File: src/rtl/lsu_pkg.sv
// Shared types for the load/store unit: op encodings, memory write modes,
// controller states and the address legality helpers used at CHECK.
package lsu_pkg;

    typedef enum logic [2:0] {
        OP_LB  = 3'b000,
        OP_LH  = 3'b001,
        OP_LW  = 3'b010,
        OP_SB  = 3'b011,
        OP_LBU = 3'b100,
        OP_LHU = 3'b101,
        OP_SH  = 3'b110,
        OP_SW  = 3'b111
    } lsu_op_e;

    typedef enum logic [1:0] {
        WM_NONE = 2'd0,
        WM_BYTE = 2'd1,
        WM_HALF = 2'd2,
        WM_WORD = 2'd3
    } write_mode_e;

    typedef enum logic [2:0] {
        ST_IDLE,
        ST_CHECK,
        ST_LOAD_WAIT,
        ST_STORE_WAIT,
        ST_RELEASE,
        ST_RESP
    } lsu_state_e;

    // Addressable memory is 256 KiB; any bit at or above this one is out of range.
    localparam int ADDR_LIMIT_BIT = 18;

    function automatic logic is_store(lsu_op_e op);
        return op inside {OP_SB, OP_SH, OP_SW};
    endfunction

    // Access width doubles as the write mode a store of that width drives.
    function automatic write_mode_e access_size(lsu_op_e op);
        case (op)
            OP_LB, OP_LBU, OP_SB: return WM_BYTE;
            OP_LH, OP_LHU, OP_SH: return WM_HALF;
            default:              return WM_WORD;
        endcase
    endfunction

    function automatic logic access_fault(lsu_op_e op, logic [31:0] addr);
        logic misaligned;
        misaligned = ((access_size(op) == WM_HALF) && addr[0]) ||
                     ((access_size(op) == WM_WORD) && (addr[1:0] != 2'b00));
        return misaligned || (addr[31:ADDR_LIMIT_BIT] != '0);
    endfunction

endpackage

File: src/rtl/lsu_extend.sv
// Load data path: picks the memory read port matching the access width and
// sign- or zero-extends it to 32 bits.
module lsu_extend
    import lsu_pkg::*;
(
    input  lsu_op_e     op,
    input  logic [7:0]  byte_data,
    input  logic [15:0] half_data,
    input  logic [31:0] word_data,
    output logic [31:0] load_data
);

    always_comb begin
        // NOTE: default assignment first so no path through the case leaves load_data unassigned (no latch).
        load_data = word_data;
        case (op)
            OP_LB:   load_data = {{24{byte_data[7]}}, byte_data};
            OP_LBU:  load_data = {24'h0, byte_data};
            OP_LH:   load_data = {{16{half_data[15]}}, half_data};
            OP_LHU:  load_data = {16'h0, half_data};
            default: load_data = word_data;
        endcase
    end

endmodule

File: src/rtl/load_store_unit.sv
// Single-outstanding load/store controller: checks alignment and range,
// waits a fixed read latency for loads and a done handshake for stores.
module load_store_unit
    import lsu_pkg::*;
#(
    parameter int READ_LATENCY = 2,
    parameter int TIMEOUT      = 16
) (
    input  logic        clk,
    input  logic        rst_n,

    input  logic        req_valid,
    output logic        req_ready,
    input  logic [2:0]  req_op,
    input  logic [31:0] req_addr,
    input  logic [31:0] req_wdata,

    output logic        resp_valid,
    output logic [31:0] resp_data,
    output logic        resp_error,

    output logic [31:0] mem_address,
    output logic [1:0]  mem_write_mode,
    output logic [7:0]  mem_write_byte,
    output logic [15:0] mem_write_half_word,
    output logic [31:0] mem_write_word,
    input  logic        mem_done,
    input  logic        mem_error,
    input  logic [7:0]  mem_byte_output,
    input  logic [15:0] mem_half_word_output,
    input  logic [31:0] mem_word_output
);

    localparam int CNT_MAX = (TIMEOUT > READ_LATENCY) ? TIMEOUT : READ_LATENCY;
    localparam int CNT_W   = $clog2(CNT_MAX + 1);
    localparam logic [CNT_W-1:0] RL_LAST = CNT_W'(READ_LATENCY);
    localparam logic [CNT_W-1:0] TO_LAST = CNT_W'(TIMEOUT - 1);

    lsu_state_e       state;
    lsu_op_e          op_q;
    logic [31:0]      wdata_q;
    logic             err_q;
    logic [CNT_W-1:0] cnt;
    logic [31:0]      load_data;

    lsu_extend u_extend (
        .op        (op_q),
        .byte_data (mem_byte_output),
        .half_data (mem_half_word_output),
        .word_data (mem_word_output),
        .load_data (load_data)
    );

    // A memory still finishing an earlier (possibly reset-interrupted) write holds off new requests.
    assign req_ready = (state == ST_IDLE) && !mem_done;

    always_ff @(posedge clk or negedge rst_n) begin
        if (!rst_n) begin
            state               <= ST_IDLE;
            op_q                <= OP_LB;
            wdata_q             <= '0;
            err_q               <= 1'b0;
            cnt                 <= '0;
            resp_valid          <= 1'b0;
            resp_data           <= '0;
            resp_error          <= 1'b0;
            mem_address         <= '0;
            mem_write_mode      <= WM_NONE;
            mem_write_byte      <= '0;
            mem_write_half_word <= '0;
            mem_write_word      <= '0;
        end else begin
            // NOTE: non-blocking assignments throughout, so every register sees pre-edge values.
            resp_valid <= 1'b0;
            unique case (state)
                ST_IDLE: begin
                    if (req_valid && req_ready) begin
                        op_q        <= lsu_op_e'(req_op);
                        mem_address <= req_addr;
                        wdata_q     <= req_wdata;
                        err_q       <= 1'b0;
                        state       <= ST_CHECK;
                    end
                end

                ST_CHECK: begin
                    cnt <= '0;
                    if (access_fault(op_q, mem_address)) begin
                        resp_valid <= 1'b1;
                        resp_error <= 1'b1;
                        resp_data  <= '0;
                        state      <= ST_RESP;
                    end else if (is_store(op_q)) begin
                        mem_write_mode      <= access_size(op_q);
                        mem_write_byte      <= (access_size(op_q) == WM_BYTE) ? wdata_q[7:0]  : '0;
                        mem_write_half_word <= (access_size(op_q) == WM_HALF) ? wdata_q[15:0] : '0;
                        mem_write_word      <= (access_size(op_q) == WM_WORD) ? wdata_q       : '0;
                        state               <= ST_STORE_WAIT;
                    end else begin
                        state <= ST_LOAD_WAIT;
                    end
                end

                // Read data is sampled once the address has been stable for READ_LATENCY cycles past its launch.
                ST_LOAD_WAIT: begin
                    if (mem_error) err_q <= 1'b1;
                    if (cnt == RL_LAST) begin
                        resp_valid <= 1'b1;
                        resp_error <= err_q || mem_error;
                        resp_data  <= (err_q || mem_error) ? '0 : load_data;
                        state      <= ST_RESP;
                    end else begin
                        cnt <= cnt + CNT_W'(1);
                    end
                end

                ST_STORE_WAIT: begin
                    if (mem_error) err_q <= 1'b1;
                    if (mem_done) begin
                        mem_write_mode <= WM_NONE;
                        cnt            <= '0;
                        state          <= ST_RELEASE;
                    end else if (cnt == TO_LAST) begin
                        mem_write_mode <= WM_NONE;
                        resp_valid     <= 1'b1;
                        resp_error     <= 1'b1;
                        resp_data      <= '0;
                        state          <= ST_RESP;
                    end else begin
                        cnt <= cnt + CNT_W'(1);
                    end
                end

                ST_RELEASE: begin
                    if (!mem_done) begin
                        resp_valid <= 1'b1;
                        resp_error <= err_q;
                        resp_data  <= '0;
                        state      <= ST_RESP;
                    end else if (cnt == TO_LAST) begin
                        resp_valid <= 1'b1;
                        resp_error <= 1'b1;
                        resp_data  <= '0;
                        state      <= ST_RESP;
                    end else begin
                        cnt <= cnt + CNT_W'(1);
                    end
                end

                ST_RESP: state <= ST_IDLE;

                default: state <= ST_IDLE;
            endcase
        end
    end

endmodule

File: config.mk
export PLATFORM = asap7
export DESIGN_NAME = load_store_unit
export DESIGN_NICKNAME = d
export VERILOG_FILES = /design/src/rtl/lsu_pkg.sv /design/src/rtl/lsu_extend.sv /design/src/rtl/load_store_unit.sv
export SDC_FILE = /design/constraint.sdc
export NUM_CORES = 1
export LEC_CHECK = 0
export ABC_AREA = 0
export BUFFER_PORTS_ARGS = -buffer_cell BUFx2_ASAP7_75t_R
export CORE_UTILIZATION = 40
export CORNER = BC
export DETAILED_ROUTE_END_ITERATION = 10
export PLACE_DENSITY = 0.77
export SLEW_MARGIN = 20
export SYNTH_ARGS = -nofsm -noshare
export SYNTH_HDL_FRONTEND = slang
export SYNTH_SLANG_ARGS = --single-unit
File: constraint.sdc
# times in ps, capacitances in fF
create_clock -name clk -period 185 [get_ports clk]
set_input_delay 37 -clock clk [delete_from_list [all_inputs] [get_ports clk]]
set_output_delay 37 -clock clk [all_outputs]
set_load 2 [all_outputs]
; ---- Word-level counts from Yosys, hierarchy flattened
; Index checks and enable logic that the tools add are counted.
[totals]
in_bits = 128
register_bits = 168
[op_classes]
n_mux = 47
eq_ne = 27
add_sub_neg = 1
bitwise = 1
n_reduce_logical = 26
[op_table]
columns = op, n
row1 = $pmux W32 S4, 2
row2 = $mux W32, 7
row3 = $mux W5, 4
row4 = $pmux W5 S4, 1
row5 = $mux W3, 6
row6 = $mux W16, 1
row7 = $eq A3 B3 Y1 const B, 5
row8 = $pmux W3 S5, 1
row9 = $ne A2 B2 Y1 const B, 7
row10 = $reduce_bool A14 Y1, 1
row11 = $mux W1, 13
row12 = $mux W2, 6
row13 = $eq A3 B2 Y1 const B, 3
row14 = $reduce_and A3 Y1, 3
row15 = $eq A2 B2 Y1 const B, 4
row16 = $mux W8, 1
row17 = $pmux W1 S4, 2
row18 = $pmux W2 S2, 2
row19 = $reduce_and A4 Y1, 2
row20 = $eq A3 B1 Y1 const B, 2
row21 = $logic_not A3 Y1, 2
row22 = $reduce_bool A2 Y1, 3
row23 = $reduce_or A3 Y1, 2
row24 = $add A5 B1 Y5 const B, 1
row25 = other kinds (14), 21

; ---- Longest topological paths before layout
; Gate-level depths: netlist (run 1).
[depth]
depth_word = 12
depth_mapped = 8

; ---- Modules after synthesis
; Synthesis (run 1) repeated with hierarchy kept, for this count alone.
[hier_totals]
hier_cells = 821
hier_area_um2 = 122.414
[modules_own_cells]
columns = mod, area_per_inst_um2, instances, cells_each
row1 = load_store_unit, 114.249, 1, 742
row2 = lsu_extend, 8.165, 1, 79

; ---- Worst setup path after synthesis (run 1)
; No wires, ideal clock.
[synth_path]
path_type = register to register
start = reg op_q[1]
end = reg resp_data[9]
n_path_buf = 1
arrival_time_ps = 197.0
setup_slack_ps = -26.7
path_stages_with_launch = 7
path_cell_list = DFFASRHQNx1 > INVx1 > OA211x2 > AND4x2 > OA211x2 > BUFx6f > AO22x2
[synth_via]
elab_chain_len = 10
elab_cells_between_ends = 22
[synth_rtl]
columns = item, line
row1 = start: declaration, load_store_unit.sv:40  ; lsu_op_e op_q;
row2 = start signal: assignment, load_store_unit.sv:78  ; op_q <= lsu_op_e'(req_op);
row3 = $eq A3 B3 Y1 (tied with other cells), lsu_pkg.sv:41  ; case (op)
row4 = $reduce_or A3 Y1, lsu_pkg.sv:41
row5 = $pmux W2 S2, lsu_pkg.sv:41
row6 = $mux W2, load_store_unit.sv:75  ; unique case (state)
row7 = "$eq A2 B2 Y1, on equally long branches", "lsu_pkg.sv:50, lsu_pkg.sv:51"
row8 = "$logic_and A1 B1 Y1, on equally long branches", "lsu_pkg.sv:50, lsu_pkg.sv:51"
row9 = $logic_or A1 B1 Y1, lsu_pkg.sv:50  ; misaligned = ((access_size(op) == WM_HALF) && addr[0]) ||
row10 = $logic_or A1 B1 Y1, lsu_pkg.sv:52  ; return misaligned || (addr[31:ADDR_LIMIT_BIT] != '0);
row11 = $ne A2 B2 Y1 (no source line), n/a
row12 = $reduce_and A4 Y1 (no source line), n/a
row13 = end signal: assignment, load_store_unit.sv:110  ; resp_data <= (err_q || mem_error) ? '0 : load_data;
row14 = end: declaration, load_store_unit.sv:19  ; output logic [31:0] resp_data,
; Several ways; a longest one is shown, not always the timed one. The select of a mux whose other input is x is not followed.
; A chain may end at the register's enable or synchronous reset.

; ---- Final worst setup path (run 1)
[layout_path]
start = reg state[0]
end = reg resp_data[15]
[layout_via]
elab_chain_len = 3
elab_cells_between_ends = 10
[layout_rtl]
columns = item, line
row1 = start: declaration, load_store_unit.sv:39  ; lsu_state_e state;
row2 = start signal: assignment, load_store_unit.sv:59  ; state <= ST_IDLE;
row3 = start signal: assignment, load_store_unit.sv:82  ; state <= ST_CHECK;
row4 = start signal: assignment, load_store_unit.sv:92  ; state <= ST_RESP;
row5 = $eq A3 B2 Y1 (tied with other cells), load_store_unit.sv:75
row6 = $ne A2 B2 Y1 (no source line) / $reduce_bool A4 Y1 (equally long branches), n/a
row7 = $reduce_and A4 Y1 (no source line), n/a
; Several ways; a longest one is shown, not always the timed one.

==> results of run 1 <==
==> report_power, final <==
group	leakage, nW	switching, mW	total [mW]	internal (mW)
sequential	17.8	0.241	1.68	1.44
clock	4.88	0.577	1.27	0.694
combinational	75.1	1.43	2.88	1.44
total	97.7	2.25	5.83	3.58
==> through the flow <==
| stage | total power [mW] | setup TNS, ps | cell area [um2] | util (%) | setup slack, ps |
|---|---|---|---|---|---|
| floorplan | 3.57 | -1329 | 131 | - | -21.7 |
| global placement | 4.17 | -1387 | 156 | 51.5 | -21.3 |
| detailed placement | 4.19 | -1542 | 156 | 51.5 | -23.1 |
| CTS | 5.69 | -2221 | 174 | 57.5 | -30.0 |
| global route | 6.00 | -2917 | 179 | 59.2 | -37.4 |
| finish | 5.83 | -2361 | 179 | 59.2 | -33.1 |
==> worst max-delay path by stage <==
stage,start,endpoint,slack [ps],cells after the start
3_3_place_gp,op_q[2],mem_write_word[4],-21,7
5_1_grt,state[1],resp_data[13],-37,8
6_report,state[0],resp_data[15],-33,7
3_5_place_dp,op_q[2],mem_write_half_word[8],-23,7
4_1_cts,state[0],req_ready,-30,4
2_1_floorplan,cnt[0],resp_data[2],-22,6
==> area by class of cell <==
| class | instances | area share [%] |
|---|---|---|
| clock buffers | 22 | 2.44 |
| clock inverters | 10 | 0.774 |
| inverters | 140 | 3.48 |
| multi-input cells | 484 | 27.3 |
| flip-flops and latches | 168 | 35.6 |
| well taps | 128 | 2.09 |
| tie cells | 168 | 4.11 |
| repair buffers | 506 | 24.2 |
==> flip-flops by register name, summed over array words and instances, names as in the netlist <==
signal,cells
mem_address,32
mem_write_word,32
resp_data,32
wdata_q,32
mem_write_half_word,16
mem_write_byte,8
cnt,5
op_q,3
state,3
mem_write_mode,2
err_q,1
resp_error,1
resp_valid,1
==> logic make-up (layout without fill, tap and decap cells) <==
group | count (synthesis) | after routing | share of synthesized area, %
AO/OA/AOI/OAI | 290 | 290 | 24.9
XOR/XNOR | 1 | 1 | 0.142
buffers and inverters | 203 | 678 | 9.28
flip-flops | 168 | 168 | 51.7
other | 1 | 168 | 0.0355
AND/OR/NAND/NOR | 191 | 193 | 13.9
==> layer usage <==
metal  GRT usage, %  part of all wire, %
M2             23.1                   33
M3             20.1                   48
M4             4.40                   14
M5             3.22                  4.4
M6            0.149                 0.33
M7                0                    0
==> critical path, stage by stage (launching register included) <==
cell	delay [ps]
DFFASRHQNx1	49
BUFx3	24
OR4x1	31
AO21x1	16
OA211x2	37
BUFx6f	19
BUFx6f	13
AO22x2	18
==> layout by cell type, fill, tap and decap left out, drive strengths merged, types with 4 or more instances in the layout <==
cell       Yosys  final
AND2          24     26
AND3          42     42
AND4           7      7
AO21         160    160
AO22          35     35
AO221          9      9
AOI21         12     12
BUF           63    528
DFFASRHQN    168    168
INV          140    148
NAND2          8      8
NOR2          44     44
OA21           9      9
OA211          6      6
OAI21         52     52
OR2           20     20
OR3           39     39
OR4            4      4
TIEHI          1    168
==> timing repair <==
action / in CTS / in global routing
gates resized for setup: 50 / 52
hold endpoints to repair: 105 / 2
gates cloned: 5 / 16
endpoints found under the setup margin: 121 / 168
pin swaps: 38 / 50
setup buffers: 12 / 14
hold buffers: 131 / 2
==> impl_results.md, run 1 <==
- Outcome: finished, violations left
- Failing checks: setup timing
- Reg-to-reg startpoint: state[0]
- I/O pins: 253
- Site Rows: 64
- Placed insts: 1418
- Slew @ Worst Pin: 81.0 ps
- RSZ-0062 raised after global routing: true
- Syn Std Cell Area: 123 um2
- CTS buffer count: 17
- R2R cell count: 7
- Peak VDD IR: 11.8 mV
- Total die area: 382 um2
- CP endpoint kind: flip-flop
- H-Tree Depth: 4
- Clk_skew: 5.07 ps
- Num Clock Sinks: 168
- Final WS setup: -33.1 ps
- DRT iter0 DRCs: 285
- # nets final: 1613
- Hold Path Class: input port to flip-flop
- Antenna Nets Post-Route: 0
- Sequential area share after synthesis: 51.7%
- Layout cell share with drive strength beyond 1: 43.3%
- Commonest cells post-synth: DFFASRHQNx1, AO21x1, INVx1
- Worst-Skew Late Latency: 65 ps
- Type of origin of the critical path: flip-flop
- Post-route minimum period: 218 ps
- R2r setup slk: -33 ps
- Yosys reg bits: 168
- Asr flop ratio synth: 100%
- Reg clk slew, reported paths: 15 ps
- CTS tree: done
- Layout fillers: 1380
- DR DRC count: 0
- DRT M2 WL: 1.12 mm
- Final Hold Viols: 0
- Synthesized instance count: 854
- # Max-Cap Violations: 0
- P_leak: 97.7 nW
- All-Layer GR Usage: 10.3%
- Die H: 19.5 um
- Crit path DAT: 277 ps
- Vias: 10808
- Slew Limit Fails: 0
- Total gr overflow: 0
- Post-synth top area cell: DFFASRHQNx1
- DP HPWL: 2.29 mm
- Detailed Routing Iterations Pass 1: 4
- FF/Latch Area: 63.7 um2
- Top cells by area, synth: DFFASRHQNx1, AO21x1, INVx1
- Syn-to-layout area delta: 45.4%
- Multi-input logic area: 48.8 um2
- RePlAce Congestion: 0.566
- Netlist cell types: 31
- CP Class: flip-flop to flip-flop
- Pwr dens: 32600 nW/um2
- Antenna diode count: 0
- Non-filler cells, final: 1626
- Hold EP: resp_data[9]
- Die W: 19.5 um
- Crit-path max FO: 7
- First-pass GRT wire length: 5.08 mm
- DRT Wirelength: 3.38 mm
- Yosys Warn Count: 1
- I/O Buffers: 252
- M4 wire length: 463 um
- Hold_sp: mem_word_output[9]
- Final period util: 118%
- CP required: 244 ps
- # setup viols final: 128
- WL M3: 1.63 mm
- Max clock buf depth: 2
- F_max: 4590 MHz
- Top_reg_cell synth: DFFASRHQNx1
- DR WL/cell: 2.08 um
- Area share of the largest cell type after synthesis: 51.7%
- Slew HR: 74.7%
- Vias in the first global route: 9748
- Synthesized area per cell: 0.144 um2
- Starting Density: 40.7%
- Final hold slack: 3.77 ps
- Hold path cells: 3
- Largest net degree at the start of global routing: 34
- Terminus of the critical flop-to-flop path: resp_data[15]
- Area of the core: 302 um2
- Top-count cell post-synth: DFFASRHQNx1
- CTS Root Cell: BUFx4
- Routed vias/inst: 6.65
No activity file was read; power rests on OpenSTA's default activity.
==> run 2, diff against run 1 <==
--- a/config.mk
+++ b/config.mk
@@ -10,7 +10,9 @@
 export CORE_UTILIZATION = 40
 export CORNER = BC
 export DETAILED_ROUTE_END_ITERATION = 10
-export PLACE_DENSITY = 0.77
+export GPL_TIMING_DRIVEN = 1
+export HOLD_SLACK_MARGIN = 6.0
+export PLACE_DENSITY = 0.74
 export SLEW_MARGIN = 20
 export SYNTH_ARGS = -nofsm -noshare
 export SYNTH_HDL_FRONTEND = slang
==> constraint.sdc (replaced) <==
# times in ps, capacitances in fF
create_clock -name clk -period 240 [get_ports clk]
set_input_delay 48 -clock clk [delete_from_list [all_inputs] [get_ports clk]]
set_output_delay 48 -clock clk [all_outputs]
set_load 2 [all_outputs]
==> run 2 against run 1 <==
The flow now finishes without violations. Final cell count decreased by 6.8%. Combinational power decreased by 36%. Global-route usage decreased by 0.25 points. Clock skew increased by 0.60 ps. Register-to-register slack improved by 40 ps. Clock power decreased by 31%. Sequential power decreased by 23%. First-iteration DRC count decreased by 4.2%. Total power decreased by 31%. Routed wire length decreased by 5.2%. Critical path depth unchanged. Largest cell class unchanged.
==> impl_results.md, run 2 (same netlist as run 1, synthesis figures left out) <==
- Outcome: finished, final reports clean
- Final period util: 97.0%
- Post-route minimum period: 233 ps
- DRT iter0 DRCs: 273
- Total gr overflow: 0
- Most frequent cells in the layout: BUFx2, DFFASRHQNx1, TIEHIx1
- Final Hold Viols: 0
- CTS buffer count: 17
- Switch share: 40.2%
- Flop pwr share: 32.4%
- # setup viols final: 0
- CP Class: flip-flop to flip-flop
- Pwr dens: 24400 nW/um2
- CP endpoint kind: flip-flop
- WL M3: 1.57 mm
- Num Clock Sinks: 168
- Vias: 10084
- First-pass GRT wire length: 4.93 mm
- Total die area: 382 um2
- Crit path DAT: 280 ps
- Hold Path Class: input port to flip-flop
- P_leak: 79.7 nW
- I/O Buffers: 252
- Finished Cell Area: 164 um2
- DP HPWL: 2.24 mm
- I/O pins: 253
- Slew @ Worst Pin: 102 ps
- Reg clk slew, reported paths: 14 ps
- Antenna Nets Post-Route: 0
- CP required: 288 ps
- Clock share of power: 21.8%
- Slew HR: 68.0%
- Antenna diode count: 0
- Commonest non-fill, non-tap cell in the layout: BUFx2
- Total power: 4.00 mW
- Worst-Skew Late Latency: 65 ps
- CTS tree: done
- Post-DP Area: 151 um2
- Peak VDD IR: 8.04 mV
- P_int: 2.39 mW
- Net Switching: 1.61 mW
- # nets final: 1503
- Layout cell share with drive strength beyond 1: 37.6%
- Area of the core: 302 um2
- DRT M2 WL: 1.10 mm
- All-Layer GR Usage: 10.1%
- DR WL/cell: 2.11 um
- Largest net degree at the start of global routing: 50
- Combinational share of power: 45.7%
- F_max: 4300 MHz
- CTS Root Cell: BUFx4
- Routed vias/inst: 6.66
- DR DRC count: 0
- Max clock buf depth: 2
- Final hold slack: 9.61 ps
- Die H: 19.5 um
- Clk_skew: 5.67 ps
- Crit-path max FO: 36
- Type of origin of the critical path: flip-flop
- # Max-Cap Violations: 0
- Slew Limit Fails: 0
- Site Rows: 64
- RePlAce Congestion: 0.598
- M4 wire length: 387 um
- H-Tree Depth: 4
- Syn-to-layout area delta: 33.2%
- Vias in the first global route: 9341
- DRT Wirelength: 3.20 mm
- Final core occ: 54.3%
- Detailed Routing Iterations Pass 1: 4
- Die W: 19.5 um
- Starting Density: 40.7%
## run 2: changes by cell type in the layout (fill, tap and decap cells not counted), sizes merged
cell	previous run	this run
INV	148	150
CKINVDC	2	0
AND2	26	24
BUF	528	419
## run 2: path summary, 6_finish.rpt
kind / start / end / slack, ps / depth (start not counted)
max in group asynchronous: rst_n / wdata_q[1] / 157 / 4
worst max register to register: state[2] / wdata_q[2] / 7 / 7
min in group asynchronous: rst_n / resp_data[14] / 17 / 3
worst max-delay path: state[2] / wdata_q[2] / 7 / 7
worst min-delay path: req_wdata[21] / wdata_q[21] / 10 / 3
worst min register to register: resp_error / resp_error / 40 / 1
## run 2: what timing repair did
item                                    CTS  global route
setup buffers                             3             0
gates resized for setup                   5             3
hold endpoints to repair                104            25
cloned                                    1             0
endpoints found under the setup margin    1             1
hold buffers                             83            25
pin swaps                                 1             1
## run 2: cell type report
| type | instances | area (um2) |
|---|---|---|
| timing repair buffer | 398 | 30.3 |
| tie | 168 | 7.35 |
| tap | 128 | 3.73 |
| clock buffer | 21 | 3.76 |
| clock inverter | 10 | 0.875 |
| sequential | 168 | 63.7 |
| inverter | 140 | 6.12 |
| fill | 1512 | 138 |
| multi-input combinational | 482 | 48.2 |
## run 2: routing by layer
| metal | share of wire (%) | vias up | global-route usage (%) |
|---|---|---|---|
| M6 | 0 | 0 | 0 |
| M1 | - | 3711 | - |
| M4 | 12 | 157 | 4.28 |
| M2 | 34 | 5435 | 22.2 |
| M7 | 0 | - | 0 |
| M3 | 49 | 781 | 19.9 |
| M5 | 4.7 | 0 | 3.20 |
## run 2: critical path: stages, from the launching register on
cell	delay, ps
DFFASRHQNx1	47
AND2x4	20
AND3x4	29
BUFx3	23
AND2x2	22
BUFx6f	21
NOR2x1	14
AO21x1	14
## run 2: metrics by stage
| step | TNS (ps) | instances | worst slack [ps] |
|---|---|---|---|
| finish | 0 | 1515 | 7.28 |
| CTS | 0 | 1491 | 3.60 |
| floorplan | 0 | 1021 | 28.3 |
| global placement | 0 | 1373 | 22.9 |
| detailed placement | 0 | 1373 | 22.1 |
| global route | -0.402 | 1515 | -0.402 |
## run 2: power groups by stage
stage | Sequential [mW] | Combinational (mW) | Clock [mW]
2_1_floorplan | 1.28 | 1.45 | 0
3_3_place_gp | 1.31 | 1.75 | 0
3_5_place_dp | 1.31 | 1.76 | 0
4_1_cts | 1.30 | 1.82 | 0.881
5_1_grt | 1.31 | 1.91 | 0.914
6_report | 1.30 | 1.83 | 0.873
